==> src/rtl/arb6_pkg.sv <==
`default_nettype none
// ============================================================================
// Module   : arb6_pkg
// Brief    : Shared types, sizes and index helpers for the six-way arbiter.
// Revision : 1.0 - initial release
// ============================================================================
package arb6_pkg;

    localparam int NREQ  = 6;
    localparam int IDX_W = 3;

    typedef enum logic [1:0] {
        IDLE  = 2'd0,
        GRANT = 2'd1,
        GAP   = 2'd2
    } arb_state_t;

    function automatic logic [IDX_W-1:0] next_idx(input logic [IDX_W-1:0] i);
        return (i == IDX_W'(NREQ - 1)) ? '0 : i + IDX_W'(1);
    endfunction

    function automatic logic [NREQ-1:0] onehot(input logic [IDX_W-1:0] i);
        return NREQ'(1) << i;
    endfunction

endpackage
`default_nettype wire

==> src/rtl/arb6_rr_pick.sv <==
`default_nettype none
// ============================================================================
// Module   : arb6_rr_pick
// Brief    : Rotating first-one finder; scans i_start, i_start+1, ... mod 6.
// Revision : 1.0 - initial release
// ============================================================================
module arb6_rr_pick
    import arb6_pkg::*;
(
    input  logic [NREQ-1:0]  i_mask,
    input  logic [IDX_W-1:0] i_start,
    output logic             o_found,
    output logic [IDX_W-1:0] o_idx
);

    logic [IDX_W-1:0] w_pos;

    always_comb begin
        o_found = 1'b0;
        o_idx   = i_start;
        w_pos   = i_start;
        for (int k = 0; k < NREQ; k++) begin
            if (!o_found && i_mask[w_pos]) begin
                o_found = 1'b1;
                o_idx   = w_pos;
            end
            w_pos = next_idx(w_pos);
        end
    end

endmodule
`default_nettype wire

==> src/rtl/arb6_rr.sv <==
`default_nettype none
// ============================================================================
// Module   : arb6_rr
// Brief    : Six-way round-robin arbiter, registered one-hot grant, hold
//            timeout. Optional high-priority mask via ARB6_PRIORITY_EN.
// Revision : 1.0 - initial release
// ============================================================================
module arb6_rr
    import arb6_pkg::*;
#(
    parameter int HOLD_MAX = 15,
    parameter int CNT_W    = 8
)(
    input  logic       CK,
    input  logic       CD,
    input  logic [5:0] REQ,
`ifdef ARB6_PRIORITY_EN
    input  logic [5:0] HPRI,
`endif
    output logic [5:0] GNT,
    output logic [2:0] GID,
    output logic       BUSY,
    output logic       ANY,
    output logic       TMO
);

    localparam logic [CNT_W-1:0] c_hold    = CNT_W'(HOLD_MAX);
    localparam logic [CNT_W-1:0] c_cnt_sat = '1;

    arb_state_t       r_state, w_state_nx;
    logic [IDX_W-1:0] r_ptr, w_ptr_nx;
    logic [CNT_W-1:0] r_cnt, w_cnt_nx;
    logic [NREQ-1:0]  r_gnt, w_gnt_nx;
    logic [IDX_W-1:0] r_gid, w_gid_nx;
    logic             r_busy, w_busy_nx;
    logic             r_tmo, w_tmo_nx;

    logic [NREQ-1:0]  w_mask;
    logic             w_found;
    logic [IDX_W-1:0] w_idx;
    logic             w_req_cur;
    logic             w_timeout;
    logic             w_release;

    assign ANY = |REQ;

`ifdef ARB6_PRIORITY_EN
    assign w_mask = (|(REQ & HPRI)) ? (REQ & HPRI) : REQ;
`else
    assign w_mask = REQ;
`endif

    arb6_rr_pick u_pick (
        .i_mask  (w_mask),
        .i_start (r_ptr),
        .o_found (w_found),
        .o_idx   (w_idx)
    );

    // r_gnt is one-hot at GID while granting, so this is REQ[GID].
    assign w_req_cur = |(REQ & r_gnt);
    assign w_timeout = (HOLD_MAX != 0) && (r_cnt >= c_hold);
    assign w_release = !w_req_cur || w_timeout;

    always_ff @(posedge CK) begin
        if (CD) begin
            r_state <= IDLE;
            r_ptr   <= '0;
            r_cnt   <= '0;
            r_gnt   <= '0;
            r_gid   <= '0;
            r_busy  <= 1'b0;
            r_tmo   <= 1'b0;
        end else begin
            r_state <= w_state_nx;
            r_ptr   <= w_ptr_nx;
            r_cnt   <= w_cnt_nx;
            r_gnt   <= w_gnt_nx;
            r_gid   <= w_gid_nx;
            r_busy  <= w_busy_nx;
            r_tmo   <= w_tmo_nx;
        end
    end

    always_comb begin
        w_state_nx = r_state;
        case (r_state)
            IDLE:    if (w_found) w_state_nx = GRANT;
            GRANT:   if (w_release) w_state_nx = GAP;
            GAP:     w_state_nx = IDLE;
            default: w_state_nx = IDLE;
        endcase
    end

    always_comb begin
        w_gnt_nx  = r_gnt;
        w_gid_nx  = r_gid;
        w_busy_nx = r_busy;
        w_tmo_nx  = 1'b0;
        w_ptr_nx  = r_ptr;
        w_cnt_nx  = r_cnt;
        case (r_state)
            IDLE: begin
                if (w_found) begin
                    w_gnt_nx  = onehot(w_idx);
                    w_gid_nx  = w_idx;
                    w_busy_nx = 1'b1;
                    w_cnt_nx  = CNT_W'(1);
                end
            end
            GRANT: begin
                if (w_release) begin
                    w_gnt_nx  = '0;
                    w_busy_nx = 1'b0;
                    w_ptr_nx  = next_idx(r_gid);
                    // A simultaneous drop wins over the timeout.
                    w_tmo_nx  = w_timeout && w_req_cur;
                end else if (r_cnt != c_cnt_sat) begin
                    w_cnt_nx  = r_cnt + CNT_W'(1);
                end
            end
            GAP: begin
                w_gnt_nx  = '0;
                w_busy_nx = 1'b0;
            end
            default: begin
                w_gnt_nx  = '0;
                w_busy_nx = 1'b0;
            end
        endcase
    end

    assign GNT  = r_gnt;
    assign GID  = r_gid;
    assign BUSY = r_busy;
    assign TMO  = r_tmo;

endmodule
`default_nettype wire

==> config.mk <==
export PLATFORM = asap7
export DESIGN_NAME = arb6_rr
export DESIGN_NICKNAME = d
export VERILOG_FILES = /design/src/rtl/arb6_pkg.sv /design/src/rtl/arb6_rr_pick.sv /design/src/rtl/arb6_rr.sv
export SDC_FILE = /design/constraint.sdc
export NUM_CORES = 1
export LEC_CHECK = 0
export CAP_MARGIN = 0
export CORE_MARGIN = 1
export CORE_UTILIZATION = 63
export CORNER = BC
export DETAILED_ROUTE_END_ITERATION = 8
export DONT_BUFFER_PORTS = 1
export GPL_TIMING_DRIVEN = 1
export PLACE_DENSITY = 0.82
export REMOVE_ABC_BUFFERS = 1
export SLEW_MARGIN = 5
export SYNTH_ARGS = -nofsm -noshare
export SYNTH_HDL_FRONTEND = slang
export SYNTH_SLANG_ARGS = --single-unit
==> constraint.sdc <==
# times in ps, capacitances in fF
create_clock -name CK -period 335 [get_ports CK]
set_input_delay 67 -clock CK [delete_from_list [all_inputs] [get_ports CK]]
set_output_delay 67 -clock CK [all_outputs]
set_load 5 [all_outputs]
==> results_dict.tcl, run 1 <==
set metrics [dict create \
    status "finished clean" \
    wl_um 512 \
    cp_max_fo 11 \
    r2r_setup_slack_ps 25 \
    cp_num_buf_inv 1 \
    cp_cell_sequence "BUFx6f > AND3x1 > AOI21x1 > AO32x2 > OA211x2 > AO31x2 > AO21x2 > OR2x2 > NAND2x1 > AND4x2" \
    ys_warn_count 1 \
    end_kind "register" \
    start_util 0.649 \
    vias_per_cell 7.87 \
    worstPathRequired_ps 363 \
    fin_crit_ps 310 \
    core_area_um2 42.3 \
    cts_buffers 3 \
    grt_pass1_vias 1872 \
    antennaDiodeCount 0 \
    ys_seq_area_frac 0.244 \
    die-area_um2 74.0 \
    drtIter0Drc 60 \
    die_h_um 8.60 \
    worst_clock_skew_ps 3.31 \
    htreeDepth 1 \
    ys_dominant_reg_cell "DFFHQNx1" \
    fmax_ghz 3.23 \
    power_uw 973 \
    globalRouteTotalUtil 0.0859 \
    cts_resized 0 \
    path_clk_slew_ps 29 \
    async_reset_ff_frac 0 \
    port_buffers 0 \
    power_per_cell_area_mw_per_mm2 33900 \
    syn_area_um2 27.5 \
    std_cell_rows 24 \
    die_x_um 8.60 \
    fin_nets 224 \
    cts_setup_buffers 0 \
    tritoncts "built" \
    max_slew_margin 0.750 \
    critPathKind "register to register" \
    hpwlAfterDp_um 412 \
    overflow 0 \
    slew_violations 0 \
    rsz0062_at_grt "false" \
    min_path_type "input pin to register" \
    dp_cells 259 \
    worst_path_largest_cell_delay_ps 63 \
    cp_top_family "compound AO/OA/AOI/OAI gates" \
    grt_pass1_wl_um 852 \
    synth_top_area_frac 0.244 \
    fin_cells 263 \
    drive_gt1_frac 0.326 \
    root_buffer "BUFx2" \
    ctsHoldBuffers 0 \
    fill_cells 202 \
    wire_per_inst_um 1.95 \
    drt-pass1-iter-count 4 \
    maxCapViolations 0 \
    hold_viol 0 \
    num_vias 2069 \
    yosys-top-cells-area "DFFHQNx1 (24%), NAND2x1 (5.7%), AND2x2 (5.1%)" \
    synth_cell_types 42 \
    cp_slowest_cell "DFFHQNx1" \
    arrival_ps 338 \
    syn_avg_cell_area_um2 0.126 \
    grt_max_degree 20 \
    tightest_slew_ps 79.9 \
    io_pins 20 \
    synth_top_area_cell "DFFHQNx1" \
    setup-violations-final 0 \
    ys_ff_latch 23 \
    syn_to_final_growth_pct 4.25 \
    p_leak_uw 0.0171 \
    setup.worst_path.start_class "register" \
    clock_path_buffers 2 \
    drc_errors 0 \
    syn_inst 218 \
    ant_nets 0 \
    globalplace.congestion 0.519 \
    fin_crit_sh 0.925 \
    clk_latency_ps 36 \
    max-vdd-ir-drop_mv 5.67 \
    cts_sinks 23 \
]
==> path summary, 6_finish.rpt <==
| check | to | from | depth (start not counted) |
|---|---|---|---|
| worst max-delay path | r_cnt[2] | r_ptr[0] | 10 |
| worst min-delay path | GID[2] | CD | 1 |
| worst max register to register | r_cnt[2] | r_ptr[0] | 10 |
| worst min register to register | r_cnt[7] | r_cnt[7] | 1 |
==> cell usage in the layout, fill, tap and decap left out, types with 2 or more instances in the layout <==
master / netlist / final
AND4x1: 5 / 5
AND2x2: 16 / 16
AND3x1: 10 / 10
AO221x1: 3 / 3
DFFHQNx1: 23 / 23
OR3x2: 2 / 2
NAND2x1: 18 / 18
OR4x1: 5 / 5
BUFx3: 2 / 3
AO32x1: 4 / 4
OR2x2: 7 / 7
NAND3x1: 6 / 6
NOR3x1: 2 / 2
OA211x2: 10 / 10
OA21x2: 5 / 5
AO211x2: 4 / 4
AO21x1: 11 / 11
AOI21x1: 8 / 8
XNOR2x2: 2 / 2
OR3x1: 5 / 5
NOR2x1: 11 / 11
AO31x2: 3 / 3
BUFx2: 5 / 3
INVx1: 19 / 19
BUFx6f: 4 / 2
AO22x1: 2 / 2
AO21x2: 2 / 2
AOI211x1: 7 / 7
AOI22x1: 4 / 4
==> area by class of cell <==
cell class / instances / area [um2] / share of cell area
repair buffers: 5 / 0.554 / 0.0193
well taps: 48 / 1.40 / 0.0489
clock buffers: 4 / 0.452 / 0.0158
flip-flops and latches: 23 / 6.71 / 0.234
inverters: 21 / 0.962 / 0.0336
multi-input cells: 162 / 18.6 / 0.648
==> sequential cells by signal, summed over array words and instances (netlist names) <==
register	count
BUSY	1
GID	3
GNT	6
TMO	1
r_cnt	8
r_ptr	3
r_state	1
==> per-stage QoR <==
| stage | setup WS [ps] | cell area, um2 | util | setup TNS (ps) | hold WS (ps) |
|---|---|---|---|---|---|
| final | 25.1 | 28.6 | 0.677 | 0 | 21.7 |
| after global routing | 17.6 | 28.6 | 0.677 | 0 | 19.7 |
| after CTS | 27.3 | 28.6 | 0.677 | 0 | 21.8 |
| after detailed placement | 26.7 | 28.2 | 0.666 | 0 | 36.2 |
| after global placement | 31.6 | 28.2 | 0.666 | 0 | 35.7 |
| after floorplan | -33.3 | 26.2 | - | -284 | 34.7 |
==> cells by family after synthesis <==
group / share of synthesized area
and+or+nand+nor: 0.322
AOI/OAI and AO/OA: 0.342
buffers and inverters: 0.0801
DFF: 0.244
xor gates and xnor gates: 0.0117
==> layer usage <==
| metal | routed length, um | track usage | vias up |
|---|---|---|---|
| M4 | 65 | 0.0351 | 6 |
| M1 | - | - | 792 |
| M2 | 195 | 0.199 | 1128 |
| M7 | 0 | 0 | - |
| M6 | 0 | 0 | 0 |
| M3 | 247 | 0.170 | 143 |
| M5 | 3 | 0.00805 | 0 |
==> synthesized netlist by cell type (all sizes together), types with 2 or more instances <==
cell type / count
OA211: 10
AOI211: 7
AND2: 16
AO221: 3
AO31: 3
INV: 21
OR3: 7
AOI22: 4
OA21: 5
NAND3: 6
NOR2: 12
AOI21: 8
OR4: 5
AND4: 6
AO22: 2
AO32: 5
AO211: 4
DFFHQN: 23
AND3: 11
NOR3: 2
OR2: 7
XNOR2: 2
BUF: 12
AO21: 13
NAND2: 18
==> where the power goes <==
group | leakage (uW) | total, uW | internal [uW] | switching (uW)
clock network | 0.000359 | 64.4 | 32.5 | 32.0
logic | 0.0130 | 719 | 309 | 410
registers | 0.00375 | 189 | 157 | 32.5
total | 0.0171 | 973 | 498 | 474
(Power assumes the default switching activity.)
==> run 2: changes to the inputs <==
PLACE_DENSITY = 0.8   (was 0.82)
SKIP_CTS_REPAIR_TIMING = 1   (was unset)
==> results_dict.tcl, run 2 (synthesized netlist as in run 1, its figures left out) <==
set metrics [dict create \
    status "finished clean" \
    clock_path_buffers 2 \
    num_vias 2078 \
    core_area_um2 42.3 \
    cts_sinks 23 \
    clk_latency_ps 37 \
    fmax_ghz 3.19 \
    drtIter0Drc 79 \
    die_h_um 8.60 \
    crit_end "r_cnt[2]" \
    worstPathRequired_ps 366 \
    fin_nets 224 \
    end_kind "register" \
    cts_buffers 3 \
    power_per_cell_area_mw_per_mm2 34200 \
    power_uw 977 \
    die_x_um 8.60 \
    max_slew_margin 0.771 \
    reg2regPathDepth 9 \
    reg2reg_to "r_cnt[2]" \
    hold_viol 0 \
    dpl_worst_slack_ps 23.0 \
    largest_reg_flops 8 \
    die-area_um2 74.0 \
    critPathKind "register to register" \
    globalRouteTotalUtil 0.0880 \
    busiest_layer "M2" \
    wire_per_inst_um 2.03 \
    post_dp_cell_area_um2 28.1 \
    maxCapViolations 0 \
    antennaDiodeCount 0 \
    fin_crit_ps 314 \
    regMostFlops "r_cnt" \
    tightest_slew_ps 73.3 \
    wl_um 535 \
    min_path_type "input pin to register" \
    tritoncts "built" \
    grt_use_m4 0.0378 \
    grt_pass1_wl_um 864 \
    rsz0062_at_grt "false" \
    r2r_start "r_ptr[0]" \
    std_cell_rows 24 \
    final_area_um2 28.6 \
    utilization 0.675 \
    hpwlAfterDp_um 428 \
    setup.worst_path.start_class "register" \
    grt_max_degree 21 \
    globalplace.congestion 0.520 \
    htreeDepth 1 \
    grt_util_m2 0.198 \
    ant_nets 0 \
    layout_common_cells "DFFHQNx1 (23), INVx1 (19), NAND2x1 (18), AND2x2 (16)" \
    vias_per_cell 7.90 \
    overflow 0 \
    min_from "CD" \
    setup-violations-final 0 \
    syn_to_final_growth_pct 4.03 \
    path_clk_slew_ps 30 \
    cp_max_fo 15 \
    fin_crit_sh 0.937 \
    port_buffers 0 \
    cp-startpoint "r_ptr[0]" \
    p_leak_uw 0.0169 \
    drive_gt1_frac 0.326 \
    final_common_cell "DFFHQNx1" \
    start_util 0.649 \
    drt-pass1-iter-count 3 \
    max-vdd-ir-drop_mv 5.32 \
    io_pins 20 \
    slew_violations 0 \
    grt_pass1_vias 1817 \
    worst_clock_skew_ps 3.63 \
    r2r_setup_slack_ps 21 \
    drc_errors 0 \
    arrival_ps 344 \
    groute.layer.m3.usage 0.175 \
    fin_ws_ps 21.0 \
    root_buffer "BUFx2" \
]
==> run 2: cell count changes in the layout (fill, tap and decap cells not counted) <==
cell	change
BUFx3	+1
BUFx6f	-1
==> run 2: worst min path at each step <==
stage                           to  slack, ps  cells past startpoint
after floorplan           r_cnt[7]         35                      1
after global placement    r_cnt[7]         36                      1
after detailed placement  r_cnt[7]         36                      1
after CTS                   GID[2]         21                      1
after global routing        GID[2]         19                      1
final                       GID[2]         22                      1
==> run 2: cell type report <==
| class | count | area (um2) |
|---|---|---|
| multi-input cells | 162 | 18.6 |
| clock buffers | 4 | 0.452 |
| flip-flops and latches | 23 | 6.71 |
| well taps | 48 | 1.40 |
| repair buffers | 5 | 0.496 |
| inverters | 21 | 0.962 |
| fillers | 238 | 13.7 |
==> run 2: where the power goes <==
part / internal (uW) / leakage [uW] / switching, uW / total (uW)
registers: 157 / 0.00375 / 28.3 / 185
logic: 308 / 0.0128 / 418 / 726
clock network: 32.5 / 0.000359 / 32.9 / 65.4
total: 497 / 0.0169 / 479 / 977
==> run 2: through the flow <==
| step | setup TNS (ps) | instances | hold slack (ps) |
|---|---|---|---|
| finish | 0 | 263 | 21.6 |
| global route | 0 | 263 | 19.3 |
| CTS | 0 | 263 | 21.1 |
| detailed placement | 0 | 259 | 36.1 |
| global placement | 0 | 259 | 35.9 |
| floorplan | -284 | 206 | 34.7 |
==> run 2: per-layer routing <==
metal  wire, um  up-vias
M2          204     1136
M7            0        -
M5            7        0
M1            -      792
M6            0        0
M4           61       11
M3          261      139
==> run 2: critical path, cell delays in order, from the launching register on <==
cell and delay [ps]:
DFFHQNx1 69, INVx3 32, AOI21x1 21, AO32x2 37, OA211x2 40, AO31x2 26
AO21x2 25, OR2x2 19, NAND2x1 8, AND4x2 26
==> run 3: changes to the inputs <==
--- a/config.mk
+++ b/config.mk
@@ -13,5 +13,5 @@
 export DONT_BUFFER_PORTS = 1
 export GPL_TIMING_DRIVEN = 1
-export PLACE_DENSITY = 0.8
+export PLACE_DENSITY_LB_ADDON = 0.08
 export REMOVE_ABC_BUFFERS = 1
 export SKIP_CTS_REPAIR_TIMING = 1
==> constraint.sdc (replaced) <==
# times in ps, capacitances in fF
create_clock -name CK -period 335 [get_ports CK]
set_input_delay 67 -clock CK [delete_from_list [all_inputs] [get_ports CK]]
set_output_delay 67 -clock CK [all_outputs]
set_load 10 [all_outputs]
==> results_dict.tcl, run 3 (synthesized netlist as in run 1, its figures left out) <==
set metrics [dict create \
    status "finished clean" \
    whs_ps 21.0 \
    overflow 0 \
    root_buffer "BUFx2" \
    utilization 0.679 \
    hold_viol 0 \
    tritoncts "built" \
    worst_path_largest_cell_delay_ps 68 \
    port_buffers 0 \
    start_util 0.649 \
    io_pins 20 \
    min_from "CD" \
    cp_slowest_cell "DFFHQNx1" \
    slew_violations 0 \
    hpwlAfterDp_um 434 \
    setup.worst_path.start_class "register" \
    die_x_um 8.60 \
    cp-startpoint "r_ptr[0]" \
    grt_pass1_wl_um 895 \
    vias_per_cell 7.78 \
    largest_reg_flops 8 \
    critPathKind "register to register" \
    p_leak_uw 0.0171 \
    max_slew_margin 0.732 \
    maxCapViolations 0 \
    cts_buffers 3 \
    final_common_cell "DFFHQNx1" \
    p_sw_uw 508 \
    drtIter0Drc 33 \
    path_clk_slew_ps 32 \
    cp_cell_sequence "INVx3 > AOI21x1 > AO32x2 > OA211x2 > AO31x2 > AO21x2 > OR2x2 > NAND2x1 > AND4x2" \
    r2r_start "r_ptr[0]" \
    die_h_um 8.60 \
    num_vias 2061 \
    multiInputGateArea_um2 18.6 \
    p_sw_frac 0.504 \
    worstPathRequired_ps 364 \
    globalplace.congestion 0.531 \
    globalRouteTotalUtil 0.0909 \
    antennaDiodeCount 0 \
    fill_cells 246 \
    die-area_um2 74.0 \
    drc_errors 0 \
    clock_path_buffers 2 \
    fin_crit_ps 314 \
    seqCellArea_um2 6.71 \
    std_cell_rows 24 \
    drive_gt1_frac 0.332 \
    min_path_type "input pin to register" \
    worst_clock_skew_ps 4.55 \
    drt-pass1-iter-count 3 \
    clkPwrFrac 0.065 \
    fmax_ghz 3.19 \
    htreeDepth 1 \
    wire_per_inst_um 2.06 \
    regMostFlops "r_cnt" \
    cp_max_fo 15 \
    fin_crit_sh 0.936 \
    max-vdd-ir-drop_mv 5.95 \
    core_area_um2 42.3 \
    wl_um 546 \
    arrival_ps 343 \
    fin_nets 226 \
    r2r_setup_slack_ps 21 \
    end_kind "register" \
    setup-violations-final 0 \
    p_seq_frac 0.191 \
    rsz0062_at_grt "false" \
    p_int_uw 500 \
    power_per_cell_area_mw_per_mm2 35000 \
    clk_latency_ps 37 \
    tightest_slew_ps 85.9 \
    cts_sinks 23 \
    grt_max_degree 20 \
    ant_nets 0 \
    grt_pass1_vias 1948 \
    layout_common_cells "DFFHQNx1 (23), INVx1 (19), NAND2x1 (18), AND2x2 (16)" \
    syn_to_final_growth_pct 4.67 \
    combPwrFrac 0.744 \
]
[run 3: path summary, 6_finish.rpt]
kind / cells past startpoint / end
setup reg to reg: 9 / r_cnt[2]
setup / recovery: 9 / r_cnt[2]
hold / removal: 1 / GID[2]
hold reg to reg: 1 / r_cnt[7]
[run 3: power groups by stage]
| stage | clock network [uW] | registers [uW] | logic [uW] |
|---|---|---|---|
| 2_1_floorplan | 0 | 208 | 649 |
| 3_3_place_gp | 0 | 196 | 737 |
| 3_5_place_dp | 0 | 197 | 744 |
| 4_1_cts | 65.6 | 192 | 746 |
| 5_1_grt | 67.9 | 195 | 776 |
| 6_report | 65.8 | 192 | 749 |
[run 3: final cells by class]
type | count | share of cell area
Tap cell | 48 | 0.0487
Clock buffer | 4 | 0.0157
Multi-Input combinational cell | 162 | 0.646
Sequential cell | 23 | 0.233
Timing Repair Buffer | 7 | 0.0233
Inverter | 21 | 0.0335
[run 3: through the flow]
| stage | setup WS [ps] | TNS [ps] | cells | area, um2 | total power (uW) |
|---|---|---|---|---|---|
| final | 21.3 | 0 | 265 | 28.8 | 1010 |
| after global routing | 12.2 | 0 | 265 | 28.8 | 1040 |
| after CTS | 23.0 | 0 | 265 | 28.8 | 1000 |
| after detailed placement | 22.3 | 0 | 261 | 28.3 | 940 |
| after global placement | 29.6 | 0 | 261 | 28.3 | 933 |
| after floorplan | -33.3 | -284 | 206 | 26.2 | 858 |
[run 3: metal layers]
metal  wire length [um]  GRT usage
M7                    0          0
M6                    0          0
M5                    6    0.00805
M4                   62     0.0307
M3                  277      0.195
M2                  199      0.199
[run 3: worst max-delay path: cells and delay by family (launching register included)]
family	cells	cell delay, ps
compound gates	5	151
simple gates	3	53
buf+inv	1	32
flops	1	68
